**config.mk**
```make
export PLATFORM = asap7
export DESIGN_NAME = dbus_dma_flat
export DESIGN_NICKNAME = d
export VERILOG_FILES = /design/src/rtl/dbus_dma_if.sv /design/src/rtl/dbus_dma.sv /design/src/flat_wrapper.sv
export SDC_FILE = /design/constraint.sdc
export NUM_CORES = 1
export LEC_CHECK = 0
export BUFFER_PORTS_ARGS = -buffer_cell BUFx3_ASAP7_75t_R
export CAP_MARGIN = 20
export CORE_MARGIN = 1.5
export CORE_UTILIZATION = 45
export CORNER = TC
export CTS_CLUSTER_SIZE = 14
export DETAILED_ROUTE_END_ITERATION = 10
export PLACE_DENSITY = 0.69
export SYNTH_ARGS = -nofsm -noshare
export SYNTH_HDL_FRONTEND = slang
export SYNTH_SLANG_ARGS = --single-unit
```
**constraint.sdc**
```tcl
# times in ps, capacitances in fF
create_clock -name clk -period 875 [get_ports clk]
set_input_delay 87.5 -clock clk [delete_from_list [all_inputs] [get_ports clk]]
set_output_delay 87.5 -clock clk [all_outputs]
set_load 5 [all_outputs]
```
**src/rtl/dbus_dma_if.sv**
```systemverilog
// Initiator-side data-bus bundle for dbus_dma: registered address/write data/we,
// request/grant handshake and read data returned one cycle after a granted read.
interface dbus_dma_if #(
  parameter int AW = 16,
  parameter int DW = 16
);
  logic [AW-1:0] m_addr;
  logic [DW-1:0] m_wdata;
  logic          m_we;
  logic          m_req;
  logic          bus_gnt;
  logic [DW-1:0] m_rdata;

  modport master (output m_addr, m_wdata, m_we, m_req, input bus_gnt, m_rdata);
  modport slave  (input m_addr, m_wdata, m_we, m_req, output bus_gnt, m_rdata);
endinterface

```
**src/rtl/dbus_dma.sv**
```systemverilog
// Single-channel word-by-word block copy engine on the 16-bit data bus.
// Define DMA_FILL_EN to build the constant-fill mode (mode_i = 1); otherwise every transfer is a copy.
module dbus_dma #(
  parameter int AW = 16,
  parameter int DW = 16
) (
  input  logic          clk,
  input  logic          rst_n,
  input  logic          start_i,
  input  logic          abort_i,
  input  logic [AW-1:0] src_i,
  input  logic [AW-1:0] dst_i,
  input  logic [15:0]   len_i,
  input  logic          mode_i,
  input  logic [DW-1:0] fill_val_i,
  dbus_dma_if.master    bus,
  output logic          busy_o,
  output logic          done_o,
  output logic [15:0]   remain_o
);

  typedef enum logic [2:0] {ST_IDLE, ST_RD, ST_CAP, ST_WR, ST_DONE} state_e;

  state_e        state_q, state_d;
  logic [AW-1:0] src_q, src_d;
  logic [AW-1:0] dst_q, dst_d;
  logic [15:0]   remain_q, remain_d;
  logic [DW-1:0] data_q, data_d;
  logic [AW-1:0] m_addr_q, m_addr_d;
  logic [DW-1:0] m_wdata_q, m_wdata_d;
  logic          m_we_q, m_we_d;

  logic          accept;
  logic          wr_done;
  logic          last_word;
  logic          fill_mode_d;
  logic [DW-1:0] fill_val_d;

  assign accept    = (state_q == ST_IDLE) && start_i;
  assign wr_done   = (state_q == ST_WR) && bus.bus_gnt;
  assign last_word = (remain_q == 16'd1);

`ifdef DMA_FILL_EN
  logic          fill_mode_q;
  logic [DW-1:0] fill_val_q;

  // Mode and constant are taken live on the accepting edge, held afterwards.
  assign fill_mode_d = accept ? mode_i     : fill_mode_q;
  assign fill_val_d  = accept ? fill_val_i : fill_val_q;

  always_ff @(posedge clk or negedge rst_n) begin
    if (!rst_n) begin
      fill_mode_q <= 1'b0;
      fill_val_q  <= '0;
    end else begin
      fill_mode_q <= fill_mode_d;
      fill_val_q  <= fill_val_d;
    end
  end
`else
  logic unused_fill;
  assign unused_fill = ^{mode_i, fill_val_i};
  assign fill_mode_d = 1'b0;
  assign fill_val_d  = '0;
`endif

  always_ff @(posedge clk or negedge rst_n) begin
    if (!rst_n) begin
      state_q <= ST_IDLE;
    end else begin
      // NOTE: sequential state uses non-blocking assignments so every register samples pre-edge values.
      state_q <= state_d;
    end
  end

  always_comb begin
    // NOTE: default first, so no path through the case leaves state_d unassigned (no latch).
    state_d = state_q;
    case (state_q)
      ST_IDLE: begin
        if (start_i) begin
          if (len_i == 16'd0)   state_d = ST_DONE;
          else if (fill_mode_d) state_d = ST_WR;
          else                  state_d = ST_RD;
        end
      end
      ST_RD: begin
        if (abort_i)          state_d = ST_DONE;
        else if (bus.bus_gnt) state_d = ST_CAP;
      end
      ST_CAP:  state_d = abort_i ? ST_DONE : ST_WR;
      ST_WR: begin
        // A granted write in the abort cycle still completes before DONE.
        if (abort_i || (wr_done && last_word)) state_d = ST_DONE;
        else if (wr_done && !fill_mode_d)      state_d = ST_RD;
      end
      ST_DONE: state_d = ST_IDLE;
      default: state_d = ST_IDLE;
    endcase
  end

  always_comb begin
    bus.m_req = (state_q == ST_RD) || (state_q == ST_WR);
    busy_o    = (state_q == ST_RD) || (state_q == ST_CAP) || (state_q == ST_WR);
    done_o    = (state_q == ST_DONE);
  end

  always_comb begin
    src_d    = src_q;
    dst_d    = dst_q;
    remain_d = remain_q;
    data_d   = data_q;
    if (accept) begin
      src_d    = src_i;
      dst_d    = dst_i;
      remain_d = len_i;
    end
    if (state_q == ST_CAP) data_d = bus.m_rdata;
    if (wr_done) begin
      src_d    = src_q + AW'(1);
      dst_d    = dst_q + AW'(1);
      remain_d = remain_q - 16'd1;
    end
  end

  // Bus outputs are registered, so they are computed from the state being entered.
  always_comb begin
    m_addr_d  = m_addr_q;
    m_wdata_d = m_wdata_q;
    m_we_d    = 1'b0;
    case (state_d)
      ST_RD: m_addr_d = src_d;
      ST_WR: begin
        m_addr_d  = dst_d;
        m_wdata_d = fill_mode_d ? fill_val_d : data_d;
        m_we_d    = 1'b1;
      end
      default: ;
    endcase
  end

  always_ff @(posedge clk or negedge rst_n) begin
    if (!rst_n) begin
      src_q     <= '0;
      dst_q     <= '0;
      remain_q  <= '0;
      data_q    <= '0;
      m_addr_q  <= '0;
      m_wdata_q <= '0;
      m_we_q    <= 1'b0;
    end else begin
      src_q     <= src_d;
      dst_q     <= dst_d;
      remain_q  <= remain_d;
      data_q    <= data_d;
      m_addr_q  <= m_addr_d;
      m_wdata_q <= m_wdata_d;
      m_we_q    <= m_we_d;
    end
  end

  assign bus.m_addr  = m_addr_q;
  assign bus.m_wdata = m_wdata_q;
  assign bus.m_we    = m_we_q;
  assign remain_o    = remain_q;

endmodule

```
**src/flat_wrapper.sv**
```systemverilog
// flat-port wrapper written by rule: the top's interface ports become plain ports
module dbus_dma_flat 
#(
  parameter int AW = 16,
  parameter int DW = 16
)
  (clk, rst_n, start_i, abort_i, src_i, dst_i, len_i, mode_i, fill_val_i, busy_o, done_o, remain_o, bus_m_addr, bus_m_wdata, bus_m_we, bus_m_req, bus_bus_gnt, bus_m_rdata);
  dbus_dma_if #(.AW(AW), .DW(DW)) bus_i ();
  input  logic clk;
  input  logic rst_n;
  input  logic start_i;
  input  logic abort_i;
  input  logic [AW-1:0] src_i;
  input  logic [AW-1:0] dst_i;
  input  logic [15:0] len_i;
  input  logic mode_i;
  input  logic [DW-1:0] fill_val_i;
  output logic busy_o;
  output logic done_o;
  output logic [15:0] remain_o;
  output wire logic [$bits(bus_i.m_addr)-1:0] bus_m_addr;
  output wire logic [$bits(bus_i.m_wdata)-1:0] bus_m_wdata;
  output wire logic [$bits(bus_i.m_we)-1:0] bus_m_we;
  output wire logic [$bits(bus_i.m_req)-1:0] bus_m_req;
  input wire logic [$bits(bus_i.bus_gnt)-1:0] bus_bus_gnt;
  input wire logic [$bits(bus_i.m_rdata)-1:0] bus_m_rdata;
  assign bus_m_addr = bus_i.m_addr;
  assign bus_m_wdata = bus_i.m_wdata;
  assign bus_m_we = bus_i.m_we;
  assign bus_m_req = bus_i.m_req;
  assign bus_i.bus_gnt = bus_bus_gnt;
  assign bus_i.m_rdata = bus_m_rdata;
  dbus_dma #(.AW(AW), .DW(DW)) u_core (.clk(clk), .rst_n(rst_n), .start_i(start_i), .abort_i(abort_i), .src_i(src_i), .dst_i(dst_i), .len_i(len_i), .mode_i(mode_i), .fill_val_i(fill_val_i), .bus(bus_i), .busy_o(busy_o), .done_o(done_o), .remain_o(remain_o));
endmodule
```
==> run_results.csv, run 1 <==
group,metric,value,unit
detailed_routing,wirelength,2020,um
cts,insertion_delay,66,ps
setup_path,worstReg2RegEnd,"u_core.bus.m_addr[1]$_DFFE_PN0P_",
final_layout,n_fill_cell,994,
sta,fin_worst_skew,5.00,ps
grt,grt_pass1_vias,6117,
logic_synthesis,postSynthAreaPerCell,0.144,um^2
power,ir_drop,0.00153,V
grt,grt_max_degree,69,
detailed_routing,vias_per_cell,7.47,
floorplan,core_area,184,um^2
logic_synthesis,synth_area_leaders,"DFFASRHQNx1 (45%), OA21x2 (5.5%), AND2x2 (4.9%), AO21x1 (4.6%), INVx1 (3.8%)",
sta,worst_slack,333,ps
cts,cts.clk_slew.worst_paths,27,ps
logic_synthesis,synth.cell_area,84.7,um^2
logic_synthesis,synth_cell_types,42,
setup_path,crit_path_end_kind,"flip-flop",
cts,cts_root_buf,"BUFx4",
status,run_status,"finished, final reports clean",
cts,cts_tree,"built",
cts,cts_sinks,100,
sta,tightest_slew,258,ps
logic_synthesis,synth_top_area_frac,0.448,
final_layout,final_area,101,um^2
detailed_routing,drtAntennaViolNets,0,
cts,cts_resized,0,
sta,relSlewSlack,0.195,
hold_path,hp-class,"in2async",
cts,cts_hold_buffers,0,
place,dp_slack,345,ps
final_layout,nets,870,
cts,post-cts-setup-buffers,0,
cts,ctsHtreeMaxLevel,3,
setup_path,rr_worst_depth,8,
sta,rsz0062_at_grt,"false",
sta,hold_violations,0,
run,drv_cap,0,
logic_synthesis,async_flop_share,1.00,
detailed_routing,drt_iter0_drc,215,
setup_path,rr_startpoint,"u_core.state_q[0]$_DFF_PN0_",
power,p_leak,68.6,nW
final_layout,layout_common_cells,"BUFx3 (124), DFFASRHQNx1 (100), TIEHIx1 (100)",
setup_path,critPathArrivalTime,602,ps
power,fin_total_pwr,0.768,mW
setup_path,criticalPathCategory,"reg2reg",
setup_path,cp_max_fo,35,
grt,grt_usage,0.0867,
final_layout,final_common_cell,"BUFx3",
floorplan,placementRows,50,
cts,cts_buffers,9,
logic_synthesis,netlist_instances,590,
sta,finalSetupTns,0,ps
place,dpl.hpwl,1430,um
floorplan,die_x,16.7,um
setup_path,r2r_slack,333,ps
sta,fmax,1850,MHz
floorplan,die_y,16.7,um
place,port-buffer-count,120,
setup_path,start_kind,"flip-flop",
cts,cts_max_path_buffers,2,
floorplan,pin_count,138,
sta,slew_viol_final,0,
final_layout,diodes,0,
logic_synthesis,ys_ff_latch,100,
final_layout,area_delta_synth_final,19.4,%
logic_synthesis,yosysSeqAreaShare,0.448,
floorplan,dieArea,279,um^2
logic_synthesis,synth_flop_cell,"DFFASRHQNx1",
detailed_routing,wl_per_cell,2.28,um
logic_synthesis,synth_top_cell_by_area,"DFFASRHQNx1",
detailed_routing,via_count,6629,
setup_path,critPathRequiredTime,935,ps
sta,fin_crit_sh,0.619,
power,p_per_area,7590,mW/mm^2
sta,setup_viol,0,
place,place_congestion,0.574,
grt,grt-ovfl-total,0,
detailed_routing,first_pass_iters,4,
grt,grt_pass1_wl,3150,um
sta,timing.final.crit_period,542,ps
floorplan,start_util,0.459,
logic_synthesis,ys.warnings.count,1,
place,placed_cell_area,99.6,um^2
detailed_routing,post-route-drc-count,0,
final_layout,layout-drive-gt1-share,0.376,
==> cells in the mapped netlist, drive strengths merged, types with 2 or more instances <==
cell type,count
DFFASRHQN,100
INV,75
AND2,48
OA21,46
AO21,45
BUF,40
NAND2,33
OR3,26
OA211,19
OAI21,16
OR2,16
AO32,13
NOR2,13
AO221,12
AND5,10
OR4,10
OA22,9
AOI211,8
AOI21,7
OR5,7
AND3,5
AND4,4
AO31,4
AO222,3
AO22,3
NOR3,3
OA31,3
OAI22,3
XNOR2,2
==> critical path, cell delays in order (launching register included) <==
cell,delay (ps)
DFFASRHQNx1,90
INVx1,62
AND2x2,38
OR3x1,17
BUFx3,54
INVx1,118
OA211x2,94
OA21x2,27
AO21x1,22
==> flip-flops by register name (all words and copies together), names as in the netlist <==
register / count
u_core.bus.m_wdata: 16
u_core.remain_o: 16
u_core.bus.m_we: 1
u_core.src_q: 16
u_core.state_q: 3
u_core.dst_q: 16
u_core.data_q: 16
u_core.bus.m_addr: 16
==> worst max-delay path by stage <==
stage,start,end,cells after the start
final,u_core.state_q[0]$_DFF_PN0_,u_core.bus.m_addr[1]$_DFFE_PN0P_,8
after global routing,u_core.state_q[0]$_DFF_PN0_,u_core.bus.m_addr[1]$_DFFE_PN0P_,8
after CTS,u_core.state_q[0]$_DFF_PN0_,u_core.bus.m_addr[1]$_DFFE_PN0P_,8
after detailed placement,u_core.state_q[0]$_DFF_PN0_,u_core.bus.m_addr[1]$_DFFE_PN0P_,8
after global placement,u_core.state_q[0]$_DFF_PN0_,u_core.bus.m_addr[1]$_DFFE_PN0P_,8
after floorplan,u_core.remain_o[0]$_DFFE_PN0P_,u_core.bus.m_addr[11]$_DFFE_PN0P_,7
==> power by group <==
group / leakage (nW) / switching (mW) / internal, mW / total (mW)
Clock: 1.90 / 0.0424 / 0.0309 / 0.0733
Sequential: 17.8 / 0.0522 / 0.229 / 0.281
Combinational: 49.0 / 0.221 / 0.193 / 0.414
Total: 68.6 / 0.315 / 0.453 / 0.768
==> layout make-up <==
cell class	instances	area, um^2	share of cell area
clock buffers	13	1.47	0.0146
clock inverters	1	0.0729	0.000721
inverters	75	3.31	0.0327
multi-input cells	374	40.2	0.398
flip-flops and latches	100	37.9	0.375
well taps	100	2.92	0.0288
tie cells	100	4.37	0.0432
repair buffers	124	10.8	0.107
==> cells by family after synthesis <==
family	Yosys count	share of synthesized area
buf+inv	115	0.0766
compound gates	196	0.276
fa+ha+maj	1	0.00155
other cells	1	0.000517
flops	100	0.448
simple gates	175	0.194
xor+xnor	2	0.00379
==> metal layers <==
| layer | up-vias | global-route usage | routed length, um | part of all wire |
|---|---|---|---|---|
| M7 | - | 0 | 0 | 0 |
| M6 | 0 | 0 | 0 | 0 |
| M5 | 2 | 0.0364 | 106 | 0.053 |
| M4 | 89 | 0.0277 | 224 | 0.11 |
| M3 | 500 | 0.165 | 956 | 0.47 |
| M2 | 3668 | 0.197 | 732 | 0.36 |
| M1 | 2370 | - | - | - |
==> per-stage QoR <==
step,hold slack (ps),std cells,utilization
after floorplan,54.8,689,-
after global routing,22.2,887,0.548
after detailed placement,57.5,873,0.540
final,24.1,887,0.548
after global placement,56.8,873,0.540
after CTS,25.9,887,0.548
Power figures use the tool's default switching activity.
==> inputs of run 2 (changes only) <==
==> constraint.sdc (replaced) <==
# times in ps, capacitances in fF
create_clock -name clk -period 500 [get_ports clk]
set_input_delay 50 -clock clk [delete_from_list [all_inputs] [get_ports clk]]
set_output_delay 50 -clock clk [all_outputs]
set_load 5 [all_outputs]
==> run 2 against run 1 <==
Sequential power rose by 75%. Cell area rose by 2.4%. Sequential share of layout area fell by 0.89 points. Sequential cell count did not move. Core utilization rose by 1.3 points. Register-to-register slack got worse by 280 ps. Global-route usage barely moved. Largest cell class unchanged. Wire length rose by 0.40%. Via count rose by 1.2%. Hold slack got worse by 20 ps. Clock skew rose by 0.67 ps. First-iteration DRC count fell by 3.3%.
==> run_results.csv, run 2 (synthesis gave the netlist of run 1 again) <==
group,metric,value,unit
sta,worst_slack,51.3,ps
final_layout,stdcell_count,917,
detailed_routing,drt_iter0_drc,208,
floorplan,dieArea,279,um^2
power,p_switching,0.562,mW
detailed_routing,vias_per_cell,7.32,
setup_path,max_stage_delay,92,ps
setup_path,crit_path_end_kind,"flip-flop",
sta,fin_crit_sh,0.897,
final_layout,final_area,104,um^2
detailed_routing,post-route-drc-count,0,
place,dp_slack,63.0,ps
final_layout,final_common_cell,"BUFx3",
power,ir_drop,0.00327,V
setup_path,critPathRequiredTime,546,ps
power,p_comb_frac,0.537,
final_layout,nets,898,
final_layout,diodes,0,
grt,grt_pass1_wl,3140,um
floorplan,placementRows,50,
cts,cts_buffers,9,
floorplan,core_area,184,um^2
detailed_routing,dr_wl_m4,238,um
final_layout,layout-drive-gt1-share,0.399,
grt,gr-usage-m3,0.167,
grt,grt_max_degree,53,
detailed_routing,first_pass_iters,4,
floorplan,start_util,0.459,
sta,fmax,2230,MHz
sta,timing.final.crit_period,449,ps
grt,grt_usage,0.0865,
run,drv_cap,0,
floorplan,die_y,16.7,um
detailed_routing,wirelength,2030,um
detailed_routing,drtAntennaViolNets,0,
cts,post-cts-setup-buffers,0,
grt,use_m2,0.199,
hold_path,hp-class,"in2async",
grt,grt.m4_usage,0.0311,
detailed_routing,wl_m3,962,um
sta,setup_viol,0,
sta,whs,4.15,ps
cts,cts_sinks,100,
place,place_congestion,0.573,
power,swShare,0.414,
setup_path,cp_max_fo,18,
sta,tightest_slew,169,ps
setup_path,rr_startpoint,"u_core.state_q[1]$_DFF_PN0_",
setup_path,cp_top_family,"buffers and inverters",
sta,hold_violations,0,
setup_path,cp_num_buf_inv,2,
power,p_leak,71.6,nW
grt,grt-ovfl-total,0,
setup_path,startpoint,"u_core.state_q[1]$_DFF_PN0_",
setup_path,crit_path_top_delay_cell,"DFFASRHQNx1",
sta,fin_worst_skew,5.67,ps
detailed_routing,wl_m2,750,um
sta,relSlewSlack,0.471,
cts,insertion_delay,68,ps
cts,cts_root_buf,"BUFx4",
setup_path,start_kind,"flip-flop",
cts,cts.clk_slew.worst_paths,32,ps
final_layout,layout_common_cells,"BUFx3 (127), DFFASRHQNx1 (100), TIEHIx1 (100)",
place,port-buffer-count,120,
detailed_routing,via_count,6710,
setup_path,criticalPathCategory,"reg2reg",
power,p_seq_frac,0.362,
status,run_status,"finished, final reports clean",
place,placedCellCount,878,
detailed_routing,wl_per_cell,2.21,um
sta,slew_viol_final,0,
place,dpl.hpwl,1460,um
power,power.internal,0.797,mW
cts,ctsHtreeMaxLevel,3,
cts,cts_max_path_buffers,2,
power,fin_total_pwr,1.36,mW
cts,cts_tree,"built",
grt,grt-busiest-layer,"M2",
floorplan,pin_count,138,
grt,grt_pass1_vias,6103,
final_layout,area_delta_synth_final,22.3,%
setup_path,path_cells,"INVx1 > AND5x1 > AOI211x1 > NOR3x2 > INVx2 > OA31x2 > AOI22x1",
sta,finalSetupTns,0,ps
power,p_per_area,13100,mW/mm^2
sta,rsz0062_at_grt,"false",
power,clockPowerShare,0.102,
setup_path,critPathArrivalTime,495,ps
place,placed_cell_area,100,um^2
floorplan,die_x,16.7,um
final_layout,utilization,0.562,
==> run 2: path summary, 6_finish.rpt <==
kind / cells past startpoint / slack (ps) / to
max in group asynchronous: 2 / 376 / u_core.dst_q[14]$_DFF_PN0_
setup / recovery: 7 / 51 / u_core.bus.m_addr[11]$_DFFE_PN0P_
min in group clk: 3 / 4 / u_core.dst_q[3]$_DFF_PN0_
setup reg to reg: 7 / 51 / u_core.bus.m_addr[11]$_DFFE_PN0P_
hold reg to reg: 1 / 56 / u_core.bus.m_addr[0]$_DFFE_PN0P_
hold / removal: 1 / 4 / u_core.bus.m_wdata[10]$_DFFE_PN0P_
==> run 2: layout make-up <==
| class | count | area (um^2) |
|---|---|---|
| flip-flops and latches | 100 | 37.9 |
| inverters | 75 | 3.31 |
| tie cells | 100 | 4.37 |
| repair buffers | 152 | 13.1 |
| clock inverters | 4 | 0.365 |
| clock buffers | 12 | 1.40 |
| well taps | 100 | 2.92 |
| multi-input cells | 374 | 40.2 |
| fillers | 985 | 80.8 |
==> run 2: repair_timing <==
action / in CTS / in global routing
gates resized for setup: 0 / 0
endpoints found under the setup margin: 0 / 0
hold buffers: 17 / 6
endpoints found under the hold margin: 17 / 6
==> run 2: metal layers <==
layer	share of wire	vias up
M1	-	2428
M2	0.37	3698
M3	0.47	510
M4	0.12	74
M5	0.037	0
M6	0	0
M7	0	-
==> run 2: power groups by stage <==
| stage | combinational [mW] | sequential [mW] | clock [mW] |
|---|---|---|---|
| after CTS | 0.730 | 0.490 | 0.140 |
| after global placement | 0.719 | 0.496 | 0 |
| after detailed placement | 0.725 | 0.497 | 0 |
| final | 0.729 | 0.491 | 0.138 |
| after floorplan | 0.597 | 0.477 | 0 |
| after global routing | 0.761 | 0.498 | 0.146 |
